`config.mk`:
```
export PLATFORM = ihp-sg13g2
export DESIGN_NAME = clk_divider_prog
export DESIGN_NICKNAME = d
export VERILOG_FILES = /design/src/rtl/clk_divider_prog.sv
export SDC_FILE = /design/constraint.sdc
export NUM_CORES = 1
export LEC_CHECK = 0
export BUFFER_PORTS_ARGS = -buffer_cell sg13g2_buf_2
export CAP_MARGIN = 40
export CORE_UTILIZATION = 57
export DETAILED_ROUTE_END_ITERATION = 10
export GPL_TIMING_DRIVEN = 0
export HOLD_SLACK_MARGIN = 0.03
export PLACE_DENSITY = 0.88
export SLEW_MARGIN = 20
export SYNTH_ARGS = -nofsm -noshare
export SYNTH_HDL_FRONTEND = slang
export SYNTH_SLANG_ARGS = --single-unit
export TNS_END_PERCENT = 100
```
`constraint.sdc`:
```
create_clock -name clk -period 1.8 [get_ports clk]
set_input_delay 0.09 -clock clk [delete_from_list [all_inputs] [get_ports clk]]
set_output_delay 0.09 -clock clk [all_outputs]
set_load 0.05 [all_outputs]
```
`src/rtl/clk_divider_prog.sv`:
```
// clk_divider_prog: runtime-programmable clock divider with a 50% duty cycle
// for even and odd divisors. A negedge flop stretches the high phase by half
// a source cycle for odd divisors. Divisor changes take effect only at period
// boundaries, and dropping the enable always lets the current period finish.
module clk_divider_prog #(
    parameter int unsigned WIDTH       = 8,
    parameter int unsigned DEFAULT_DIV = 8
) (
    input  logic             clk,
    input  logic             rst_n,
    input  logic             en,
    input  logic [WIDTH-1:0] div,
    input  logic             div_load,
    output logic             out_clk,
    output logic             period_tick,
    output logic             running,
    output logic [WIDTH-1:0] div_cur,
    output logic             div_err
);

    localparam logic [WIDTH-1:0] DIV_RESET = WIDTH'(DEFAULT_DIV);
    localparam logic [WIDTH-1:0] DIV_MIN   = WIDTH'(2);
    localparam logic [WIDTH-1:0] ONE       = WIDTH'(1);

    typedef enum logic {
        S_IDLE = 1'b0,
        S_RUN  = 1'b1
    } state_e;

    state_e           state_q, state_d;
    logic [WIDTH-1:0] cnt_q, cnt_d;
    logic [WIDTH-1:0] div_cur_q, div_cur_d;
    logic [WIDTH-1:0] div_pend_q, div_pend_d;
    logic             out_pos_q, out_pos_d;
    logic             out_neg_q;
    logic             tick_q, tick_d;
    logic             err_q, err_d;

    logic             load_ok;
    logic             load_bad;
    logic [WIDTH-1:0] pend_eff;
    logic [WIDTH-1:0] cnt_inc;
    logic [WIDTH-1:0] half;
    logic             at_boundary;

    // Load qualification; a valid load in the current cycle bypasses div_pend
    always_comb begin
        load_ok     = div_load && (div >= DIV_MIN);
        load_bad    = div_load && (div < DIV_MIN);
        pend_eff    = load_ok ? div : div_pend_q;
        cnt_inc     = cnt_q + ONE;
        half        = div_cur_q >> 1;
        at_boundary = (state_q == S_RUN) && (cnt_q == (div_cur_q - ONE));
    end

    // Next-state and next-output logic for the IDLE/RUN controller
    always_comb begin
        state_d    = state_q;
        cnt_d      = cnt_q;
        div_cur_d  = div_cur_q;
        div_pend_d = pend_eff;
        out_pos_d  = out_pos_q;
        tick_d     = 1'b0;
        err_d      = load_bad;

        case (state_q)
            S_IDLE: begin
                cnt_d     = '0;
                out_pos_d = 1'b0;
                div_cur_d = pend_eff;
                if (en) begin
                    state_d   = S_RUN;
                    out_pos_d = 1'b1;
                    tick_d    = 1'b1;
                end
            end
            S_RUN: begin
                if (at_boundary) begin
                    cnt_d     = '0;
                    div_cur_d = pend_eff;
                    if (en) begin
                        out_pos_d = 1'b1;
                        tick_d    = 1'b1;
                    end else begin
                        state_d   = S_IDLE;
                        out_pos_d = 1'b0;
                    end
                end else begin
                    cnt_d     = cnt_inc;
                    out_pos_d = (cnt_inc < half);
                end
            end
            default: begin
                state_d   = S_IDLE;
                cnt_d     = '0;
                out_pos_d = 1'b0;
            end
        endcase
    end

    // Posedge state, counter, divisor and strobe registers
    always_ff @(posedge clk or negedge rst_n) begin
        if (!rst_n) begin
            state_q    <= S_IDLE;
            cnt_q      <= '0;
            div_cur_q  <= DIV_RESET;
            div_pend_q <= DIV_RESET;
            out_pos_q  <= 1'b0;
            tick_q     <= 1'b0;
            err_q      <= 1'b0;
        end else begin
            state_q    <= state_d;
            cnt_q      <= cnt_d;
            div_cur_q  <= div_cur_d;
            div_pend_q <= div_pend_d;
            out_pos_q  <= out_pos_d;
            tick_q     <= tick_d;
            err_q      <= err_d;
        end
    end

    // Half-cycle delayed copy of the high phase, used to stretch odd divisors
    always_ff @(negedge clk or negedge rst_n) begin
        if (!rst_n) begin
            out_neg_q <= 1'b0;
        end else begin
            out_neg_q <= out_pos_q;
        end
    end

    // div_cur_q[0] only changes at a boundary while both phase flops are low
    assign out_clk     = out_pos_q | (div_cur_q[0] & out_neg_q);
    assign period_tick = tick_q;
    assign running     = (state_q == S_RUN);
    assign div_cur     = div_cur_q;
    assign div_err     = err_q;

endmodule

```
==> impl_metrics.toml, run 1 <==
[timing]
total_neg_setup_slack_ns = 0
layout_worst_path_cycle_share_pct = 93.1
worst_max_slew_pin_slew_ns = 0.318
slew_viol_final = 0
final_critical_path_setup_slack_ns = 0.125
skew_ns = 0.00851
number_of_max_fanout_violations_in_the_final_report = 0
finalSetupViolCount = 0
period_needed_ns = 1.67
grt_setup_unrepaired = "no"
max_slew_margin_pct = 87.3
finalHoldViolations = 0
fmaxAchievable_ghz = 0.597

[placement]
port_buffers = 23
hpwlAfterDp_mm = 4.48
postPlaceCellArea_um2 = 3330
gpl.final_weighted_congestion = 0.475
place_ws_ns = -0.146

[power_and_ir_drop]
power.combinational.fraction_pct = 42.9
p_leak_nw = 108
netSwitchingPower_mw = 1.01
power.density_cell_area_nw_per_um2 = 808
sequentialPowerShare_pct = 44.8
peak_supply_drop_v = 0.00470
clock_power_share_pct = 12.3
finalPower_mw = 2.87
p_sw_share_pct = 35.2
internal_power_mw = 1.86

[yosys]
synth-xor-area-share_pct = 4.78
synthSimpleGateAreaFrac_pct = 21.8
synth_mux_area_share_pct = 8.97
synth_sequential_area_ratio_pct = 46.8
synth-seq-cells = 29
synth.avg_cell_area_um2 = 17.3
synth_cells = 175
syn-cell-area_um2 = 3030
synth_comb_area_leader = "simple AND/OR/NAND/NOR gates"
synth_compound_gate_area_share_pct = 12.3
synth_warnings = 1
syn_nets = 187
post_synth_num_cell_types = 31

[route]
wl_mm = 5.79
remaining_drc_errors = 0
top_layer_used = "Metal4"
dr.first_iter.drc_count = 200
route.metal3.wl_mm = 2.26
drtPass1Iterations = 4
metal4RoutedLength_um = 370
route.antenna.remaining_nets = 0
metal2Wirelength_mm = 3.16
num_vias = 1508
via_per_inst = 6.70
avgRoutedWirePerCell_um = 25.7

[critical_path]
worst_path_most_repeated_cell = "buf_4"
worstPathCellList = "buf_8, buf_2, nand2b_1, nor3_1, o21ai_1, a221oi_1, a21o_1, buf_4, buf_4, buf_2, buf_4, nand2b_1"
worst_ep_arrival_time_ns = 1.78
critical_path.endpoint_type = "flip-flop"
crit_path_start_kind = "flip-flop"
timing.critical_path.required_ns = 1.90
crit_fanout = 8
cpMaxStageDelayCell = "dfrbpq_1"
worst_path_largest_cell_delay_ns = 0.19
setup.worst_path.class = "reg -> reg"

[floorplanning]
initial_core_util_pct = 61.5
rows = 18
io_pins = 24
core_region_area_um2 = 4930
die_h_um = 108
die_area_um2 = 11700
tap-cell-count = 0
die_width_um = 108

[global_route]
antenna_found_initial = 0
grt_use_total_pct = 7.69
number_of_global_route_vias_before_repair = 1518
grt_overflow = 0
grt_max_degree = 9
grt_pass1_wl_mm = 9.41

[flow_run]
drv_cap = 0

[clock_network]
cts-root-buf = "buf_4"
cts_made_buffers = 9
number_of_clock_sinks = 29
cts_tree = "done"
cts-root-to-sink-buffers = 2
clk-insertion-delay-late_ns = 0.22
clk_pin_slew_ns = 0.04
htree_num_levels = 3

[cells_and_area]
design_area_um2 = 3550
antennaDiodeCount = 0
util_after_layout_pct = 72.0
drive_above_1_share_pct = 23.6
synthToLayoutAreaGrowth_pct = 17.0
num-nets-final = 235
final.fill_count = 231

[status]
outcome = "completed"

[worst_hold_path]
min-delay-path-class = "in -> reg"
cells in the final DEF, fill, tap and decap left out:
| cell type | instances |
|---|---|
| nor2_2 | 1 |
| o21ai_1 | 3 |
| or4_1 | 4 |
| a221oi_1 | 11 |
| a21o_1 | 4 |
| xor2_1 | 3 |
| dlygate4sd3_1 | 1 |
| nand2_1 | 7 |
| nor2b_2 | 2 |
| and2_1 | 4 |
| nor2b_1 | 2 |
| a22oi_1 | 4 |
| buf_1 | 8 |
| or2_1 | 5 |
| and3_1 | 2 |
| nand2b_1 | 9 |
| a21oi_1 | 10 |
| buf_4 | 13 |
| nor2_1 | 13 |
| nand3_1 | 2 |
| mux2_1 | 15 |
| or3_1 | 2 |
| inv_1 | 13 |
| and4_1 | 2 |
| nor3_1 | 4 |
| nand3b_1 | 1 |
| buf_2 | 34 |
| nor4_1 | 3 |
| nor3_2 | 1 |
| buf_8 | 1 |
| xnor2_1 | 7 |
| nand4_1 | 4 |
| dfrbpq_1 | 29 |
| nand2b_2 | 1 |
registers in the layout (all words and copies together), names as in the netlist:
signal and cells:
cnt_q 8, running 1, period_tick 1, out_neg_q 1, out_pos_q 1, div_pend_q 8
div_err 1, div_cur 8
repair_timing:
item	in CTS	in global routing
setup buffers	0	1
pin swaps	1	4
hold endpoints to repair	1	0
resized for setup	3	8
hold buffers	1	0
endpoints found under the setup margin	10	10
stage by stage:
| step | hold WS [ns] | cells |
|---|---|---|
| 6_report | 0.0598 | 225 |
| 5_1_grt | 0.0337 | 225 |
| 4_1_cts | 0.0502 | 224 |
| 3_5_place_dp | 0.264 | 210 |
| 3_3_place_gp | 0.255 | 198 |
| 2_1_floorplan | 0.177 | 175 |
synthesized netlist by cell type:
cell	instances	area share, %
buf_2	7	2.1
xor2_1	3	1.4
buf_4	1	0.48
and2_1	4	1.2
a221oi_1	11	5.3
a21o_1	4	1.7
nand2_1	7	1.7
nand3_1	2	0.60
a22oi_1	4	1.4
nand2b_1	9	2.7
or2_1	5	1.5
nor4_1	3	1.1
nor2_1	14	3.3
or4_1	4	1.9
a21oi_1	10	3.0
buf_8	1	0.78
nand2b_2	1	0.48
xnor2_1	7	3.3
nor2b_1	3	0.90
or3_1	2	0.84
mux2_1	15	9.0
nor3_1	5	1.5
nand4_1	4	1.4
nand3b_1	1	0.42
and3_1	2	0.84
inv_1	10	1.8
buf_1	1	0.24
o21ai_1	3	0.90
nor2b_2	1	0.42
and4_1	2	0.96
dfrbpq_1	29	47
critical path: cells and delay by family, from the launching register on:
kind	cells	cell delay [ns]
AND/OR/NAND/NOR	3	0.33
flip-flops	1	0.19
buffers and inverters	6	0.63
AO/OA/AOI/OAI	3	0.38
cell families (layout without fill, tap and decap cells):
logic type	after synthesis	after routing
AND/OR/NAND/NOR	69	69
AO/OA/AOI/OAI	32	32
flip-flops	29	29
buffers and inverters	20	70
multiplexers	15	15
XOR/XNOR	10	10
area by class of cell:
class                           instances  area (um^2)  share of cell area (%)
Multi-Input combinational cell        126         1460                    41.2
Sequential cell                        29         1420                    40.0
Timing Repair Buffer                   37          348                    9.81
Clock buffer                           10          138                    3.88
Buffer                                 10          109                    3.07
Inverter                                9         49.0                    1.38
Clock inverter                          4         21.8                   0.613
worst paths after layout:
check / from / endpoint / slack (ns) / cells after the start
max in group asynchronous: rst_n / out_neg_q / 0.43 / 3
setup / recovery: div_cur[2] / running / 0.13 / 12
min in group asynchronous: rst_n / out_pos_q / 0.17 / 2
hold reg to reg: div_pend_q[1] / div_pend_q[1] / 0.32 / 1
setup reg to reg: div_cur[2] / running / 0.13 / 12
hold / removal: div[3] / div_pend_q[3] / 0.06 / 2
power groups by stage:
stage,combinational [mW],sequential (mW),clock (mW)
3_3_place_gp,1.09,1.28,0.00414
3_5_place_dp,1.18,1.29,0.00414
6_report,1.23,1.28,0.353
5_1_grt,1.33,1.31,0.389
4_1_cts,1.20,1.28,0.363
2_1_floorplan,0.775,1.38,0.00414
metal layers:
| metal | vias to the layer above | track usage [%] |
|---|---|---|
| Metal4 | 0 | 0.678 |
| Metal3 | 72 | 10.7 |
| Metal1 | 751 | - |
| Metal2 | 685 | 20.8 |
| Metal5 | - | 0 |
(Power assumes the default switching activity.)
==> inputs of run 2 (changes only) <==
--- a/config.mk
+++ b/config.mk
@@ -7,7 +7,7 @@
 export LEC_CHECK = 0
 export BUFFER_PORTS_ARGS = -buffer_cell sg13g2_buf_2
 export CAP_MARGIN = 40
-export CORE_UTILIZATION = 57
+export CORE_UTILIZATION = 52
 export DETAILED_ROUTE_END_ITERATION = 10
 export GPL_TIMING_DRIVEN = 0
 export HOLD_SLACK_MARGIN = 0.03
==> constraint.sdc (replaced) <==
create_clock -name clk -period 1.4 [get_ports clk]
set_input_delay 0.07 -clock clk [delete_from_list [all_inputs] [get_ports clk]]
set_output_delay 0.07 -clock clk [all_outputs]
set_load 0.05 [all_outputs]
==> run 2 against run 1 <==
  * The flow now finishes with violations (setup timing)
  * Sequential share of layout area shrank 4.6 points
  * Clock power grew 35%
  * Non-clock buffer count grew 22
  * Routed wire length grew 3.3%
  * Clock-buffer cell count grew 2
  * Global-route usage shrank 0.73 points
  * Sequential cell count is the same
  * Sequential power grew 31%
  * Critical path depth grew 1
  * Cell count grew 11%
  * Register-to-register slack lost 0.32 ns
==> impl_metrics.toml, run 2 (synthesis results as in run 1) <==
[power_and_ir_drop]
power.density_cell_area_nw_per_um2 = 1010
peak_supply_drop_v = 0.00698
p_leak_nw = 125

[cells_and_area]
antennaDiodeCount = 0
util_after_layout_pct = 74.2
drive_above_1_share_pct = 29.7
final_cells = 249
most_frequent_cells_in_the_layout = "35 x buf_2, 23 x buf_1, 23 x dfrbpq_1, 15 x mux2_1, 12 x inv_1"
synthToLayoutAreaGrowth_pct = 33.1
multi_input_area_um2 = 1480
register_area_um2 = 1430
layout_commonest_cell = "buf_2"
final.fill_count = 225
num-nets-final = 257

[global_route]
number_of_global_route_vias_before_repair = 1489
grt_max_degree = 9
grt_overflow = 0
antenna_found_initial = 0
grt_pass1_wl_mm = 9.44
grt_use_total_pct = 6.96

[floorplanning]
die_h_um = 111
io_pins = 24
tap-cell-count = 0
die_width_um = 111
rows = 19
initial_core_util_pct = 55.7
core_region_area_um2 = 5450
die_area_um2 = 12400

[timing]
period_needed_ns = 1.60
grt_setup_unrepaired = "yes"
layout_worst_path_cycle_share_pct = 114
skew_ns = 0.00685
fmaxAchievable_ghz = 0.626
finalSetupViolCount = 19
total_neg_setup_slack_ns = -2.32
number_of_max_fanout_violations_in_the_final_report = 0
finalHoldViolations = 0
slew_viol_final = 0
worst_max_slew_pin_slew_ns = 0.267
hold_ws_ns = 0.0427
max_slew_margin_pct = 89.4
final_critical_path_setup_slack_ns = -0.198

[critical_path]
critical_path.endpoint_type = "flip-flop"
crit_path_start_kind = "flip-flop"
crit_fanout = 8
setup.worst_path.class = "reg -> reg"
worst_ep_arrival_time_ns = 1.70
timing.critical_path.required_ns = 1.50

[clock_network]
cts_made_buffers = 9
htree_num_levels = 3
clk_pin_slew_ns = 0.04
cts-root-to-sink-buffers = 2
cts-root-buf = "buf_4"
clk-insertion-delay-late_ns = 0.21
cts_tree = "done"
number_of_clock_sinks = 29

[route]
dr.first_iter.drc_count = 136
route.metal3.wl_mm = 2.34
drtPass1Iterations = 4
avgRoutedWirePerCell_um = 24.0
metal2Wirelength_mm = 3.35
remaining_drc_errors = 0
route.antenna.remaining_nets = 0
via_per_inst = 6.13
metal4RoutedLength_um = 289
num_vias = 1527
wl_mm = 5.98

[placement]
hpwlAfterDp_mm = 3.84
port_buffers = 23
number_of_instances_in_the_placed_design = 209
gpl.final_weighted_congestion = 0.498

[status]
violations = "setup timing"
outcome = "finished, violations left"

[worst_hold_path]
min-delay-path-class = "in -> reg"

[flow_run]
drv_cap = 0
[run 2: report_power, final]
group	internal (mW)	switching, mW	total, mW
sequential	1.47	0.205	1.68
clock	0.267	0.211	0.478
combinational	0.962	0.949	1.91
[run 2: critical path: stages (launching register included)]
cell and delay, ns:
dfrbpq_2 0.21, buf_16 0.08, buf_16 0.07, buf_8 0.07
nor2b_2 0.06, nand3_1 0.12, buf_2 0.11, nand4_1 0.05
nand4_1 0.16, a21o_2 0.20, buf_16 0.09, buf_16 0.07
buf_16 0.08, mux2_1 0.12
[run 2: stage by stage]
| step | setup WS (ns) | power (mW) | instance area [um^2] |
|---|---|---|---|
| floorplan | -0.0392 | 2.79 | 3050 |
| global placement | -0.135 | 3.09 | 3260 |
| detailed placement | -0.633 | 3.16 | 3340 |
| CTS | -0.181 | 3.86 | 3830 |
| global route | -0.267 | 4.31 | 4040 |
| finish | -0.198 | 4.07 | 4040 |
[run 2: path summary, 6_finish.rpt]
path | slack [ns] | end | depth (start not counted) | startpoint
setup / recovery | -0.20 | div_cur[3] | 13 | div_cur[2]
hold / removal | 0.04 | running | 2 | en
setup reg to reg | -0.20 | div_cur[3] | 13 | div_cur[2]
hold reg to reg | 0.32 | div_pend_q[3] | 2 | div_pend_q[3]
max in group asynchronous | 0.43 | out_neg_q | 2 | rst_n
min in group asynchronous | 0.24 | period_tick | 2 | rst_n
[run 2: repair_timing]
item,4_1_cts,5_1_grt
gates resized for setup,34,15
endpoints found under the setup margin,19,20
hold buffers,2,0
setup buffers,16,10
hold endpoints to repair,2,0
pin swaps,10,13
[run 2: final cells by class]
class | count | share of cell area, %
inverter | 9 | 1.26
clock buffer | 12 | 3.77
buffer | 8 | 2.65
sequential | 29 | 35.4
timing repair buffer | 61 | 19.6
multi-input combinational | 126 | 36.7
clock inverter | 4 | 0.539
[run 2: routing by layer]
layer	GRT usage (%)	part of all wire [%]	vias to the layer above
Metal1	-	-	794
Metal2	19.4	56	674
Metal3	9.67	39	59
Metal4	0	4.8	0
Metal5	0	0	-
==> inputs of run 3 (changes only) <==
--- a/config.mk
+++ b/config.mk
@@ -7,11 +7,11 @@
 export LEC_CHECK = 0
 export BUFFER_PORTS_ARGS = -buffer_cell sg13g2_buf_2
 export CAP_MARGIN = 40
-export CORE_UTILIZATION = 52
+export CORE_UTILIZATION = 40
 export DETAILED_ROUTE_END_ITERATION = 10
 export GPL_TIMING_DRIVEN = 0
 export HOLD_SLACK_MARGIN = 0.03
-export PLACE_DENSITY = 0.88
+export PLACE_DENSITY = 0.73
 export SLEW_MARGIN = 20
 export SYNTH_ARGS = -nofsm -noshare
 export SYNTH_HDL_FRONTEND = slang
==> run 3 against run 2 <==
  * The flow still finishes with violations (setup timing)
  * Sequential share of layout area is 0.40 points lower
  * Critical path depth down 4
  * Routed wire length is 4.9% higher
  * Clock-buffer cell count stayed put
  * Clock power up 1%
  * Global-route usage down 0.70 points
  * Sequential cell count is the same
  * Largest cell class unchanged
==> impl_metrics.toml, run 3 (synthesis results as in run 1) <==
[timing]
worst_max_slew_pin_slew_ns = 0.240
hold_ws_ns = 0.0503
fmaxAchievable_ghz = 0.670
period_needed_ns = 1.49
slew_viol_final = 0
number_of_max_fanout_violations_in_the_final_report = 0
skew_ns = 0.00694
layout_worst_path_cycle_share_pct = 107
final_critical_path_setup_slack_ns = -0.0929
max_slew_margin_pct = 90.4
total_neg_setup_slack_ns = -0.526
finalHoldViolations = 0
grt_setup_unrepaired = "yes"
finalSetupViolCount = 16

[power_and_ir_drop]
finalPower_mw = 4.11
peak_supply_drop_v = 0.00423
power.density_cell_area_nw_per_um2 = 1000
p_leak_nw = 224

[critical_path]
worst_path_most_repeated_cell = "a221oi_1"
reg2reg_slack_ns = -0.09
crit_path_start_kind = "flip-flop"
critical-path-top-delay-family = "simple AND/OR/NAND/NOR gates"
worst_r2r_path_depth = 9
critical_path.n_buffers_inverters = 2
setup.worst_path.class = "reg -> reg"
crit_fanout = 7
worst_path_largest_cell_delay_ns = 0.22
crit_path_cell_count = 9
worstPathCellList = "buf_16, nor2b_2, a221oi_1, buf_2, a221oi_1, or4_1, a221oi_1, and4_1, nor3_2"
regToRegStartpoint = "div_cur[2]"
critical_path.endpoint_type = "flip-flop"
cpMaxStageDelayCell = "or4_1"
worst_ep_arrival_time_ns = 1.60
timing.rr.end = "out_pos_q"
cp-startpoint = "div_cur[2]"
timing.critical_path.required_ns = 1.51
critical_path.endpoint = "out_pos_q"

[floorplanning]
initial_core_util_pct = 42.2
die_width_um = 122
tap-cell-count = 0
io_pins = 24
rows = 22
die_area_um2 = 14900
die_h_um = 122
core_region_area_um2 = 7190

[clock_network]
cts-root-to-sink-buffers = 2
number_of_clock_sinks = 29
htree_num_levels = 3
cts_tree = "done"
cts_made_buffers = 9
cts-root-buf = "buf_4"
clk-insertion-delay-late_ns = 0.22
clk_pin_slew_ns = 0.04

[status]
violations = "setup timing"
outcome = "finished, violations left"

[route]
via_per_inst = 6.13
num_vias = 1550
route.antenna.remaining_nets = 0
route.metal3.wl_mm = 2.44
dr.first_iter.drc_count = 100
wl_mm = 6.27
remaining_drc_errors = 0
metal2Wirelength_mm = 3.76
avgRoutedWirePerCell_um = 24.8
metal4RoutedLength_um = 68
drtPass1Iterations = 4

[global_route]
grt_util_metal3_pct = 8.67
number_of_global_route_vias_before_repair = 1566
grt_most_used_layer = "Metal2"
grt_use_total_pct = 6.25
antenna_found_initial = 0
grt_pass1_wl_mm = 9.86
grt_max_degree = 9
grt_util_metal4_pct = 0
grt_overflow = 0
grt.metal2_usage_pct = 17.4

[placement]
hpwlAfterDp_mm = 4.22
number_of_instances_in_the_placed_design = 209
port_buffers = 23
gpl.final_weighted_congestion = 0.449
postPlaceCellArea_um2 = 3340

[cells_and_area]
drive_above_1_share_pct = 32.0
design_area_um2 = 4100
layout_commonest_cell = "buf_2"
final_cells = 253
num-nets-final = 261
synthToLayoutAreaGrowth_pct = 35.0
antennaDiodeCount = 0
most_frequent_cells_in_the_layout = "34 x buf_2, 29 x buf_1, 21 x dfrbpq_1, 15 x mux2_1, 12 x inv_1"
final.fill_count = 386

[flow_run]
drv_cap = 0

[worst_hold_path]
min-delay-path-class = "in -> reg"
==> run 3: changes by cell type in the layout (fill, tap and decap cells not counted), moves of 2 or more <==
cell / change
dfrbpq_1: -2
nor3_1: -2
nor3_2: +2
nor2_2: +2
buf_1: +6
nor4_1: -2
nor4_2: +2
dfrbpq_2: +2
buf_8: -2
nor2_1: -2
==> run 3: metal layers <==
metal,vias to the layer above,part of all wire [%]
Metal2,724,60
Metal1,803,-
Metal3,23,39
Metal4,0,1.1
Metal5,-,0
==> run 3: worst min path at each step <==
| stage | startpoint | endpoint | slack [ns] | cells past startpoint |
|---|---|---|---|---|
| 6_report | en | running | 0.05 | 2 |
| 5_1_grt | div[4] | div_err | 0.03 | 3 |
| 4_1_cts | en | running | 0.04 | 2 |
| 3_5_place_dp | div_load | div_err | 0.25 | 2 |
| 3_3_place_gp | div_load | div_err | 0.24 | 2 |
| 2_1_floorplan | div_load | div_err | 0.16 | 1 |
==> run 3: repair_timing <==
action                                  in CTS  in global routing
resized for setup                           42                 11
hold buffers                                 3                  0
gates cloned                                 0                  0
pin swaps                                   17                  5
setup buffers                               24                  5
hold endpoints to repair                     3                  0
endpoints found under the setup margin      19                 18
==> run 3: area by class of cell <==
cell class	count	area (um^2)	area share, %
sequential	29	1440	35.0
timing repair buffer	66	806	19.7
inverter	9	50.8	1.24
clock inverter	4	21.8	0.532
buffer	7	98.0	2.39
clock buffer	12	152	3.72
multi-input combinational	126	1530	37.4
==> run 3: stage by stage <==
| step | setup slack (ns) | utilization, % |
|---|---|---|
| after CTS | -0.126 | 55.1 |
| after detailed placement | -0.595 | 46.5 |
| after floorplan | -0.0392 | - |
| final | -0.0929 | 57.0 |
| after global placement | -0.162 | 45.4 |
| after global routing | -0.156 | 57.0 |
==> run 3: power by group <==
group	internal (mW)	switching [mW]
registers	1.48	0.198
logic	0.953	0.996
clock network	0.267	0.217
total	2.70	1.41
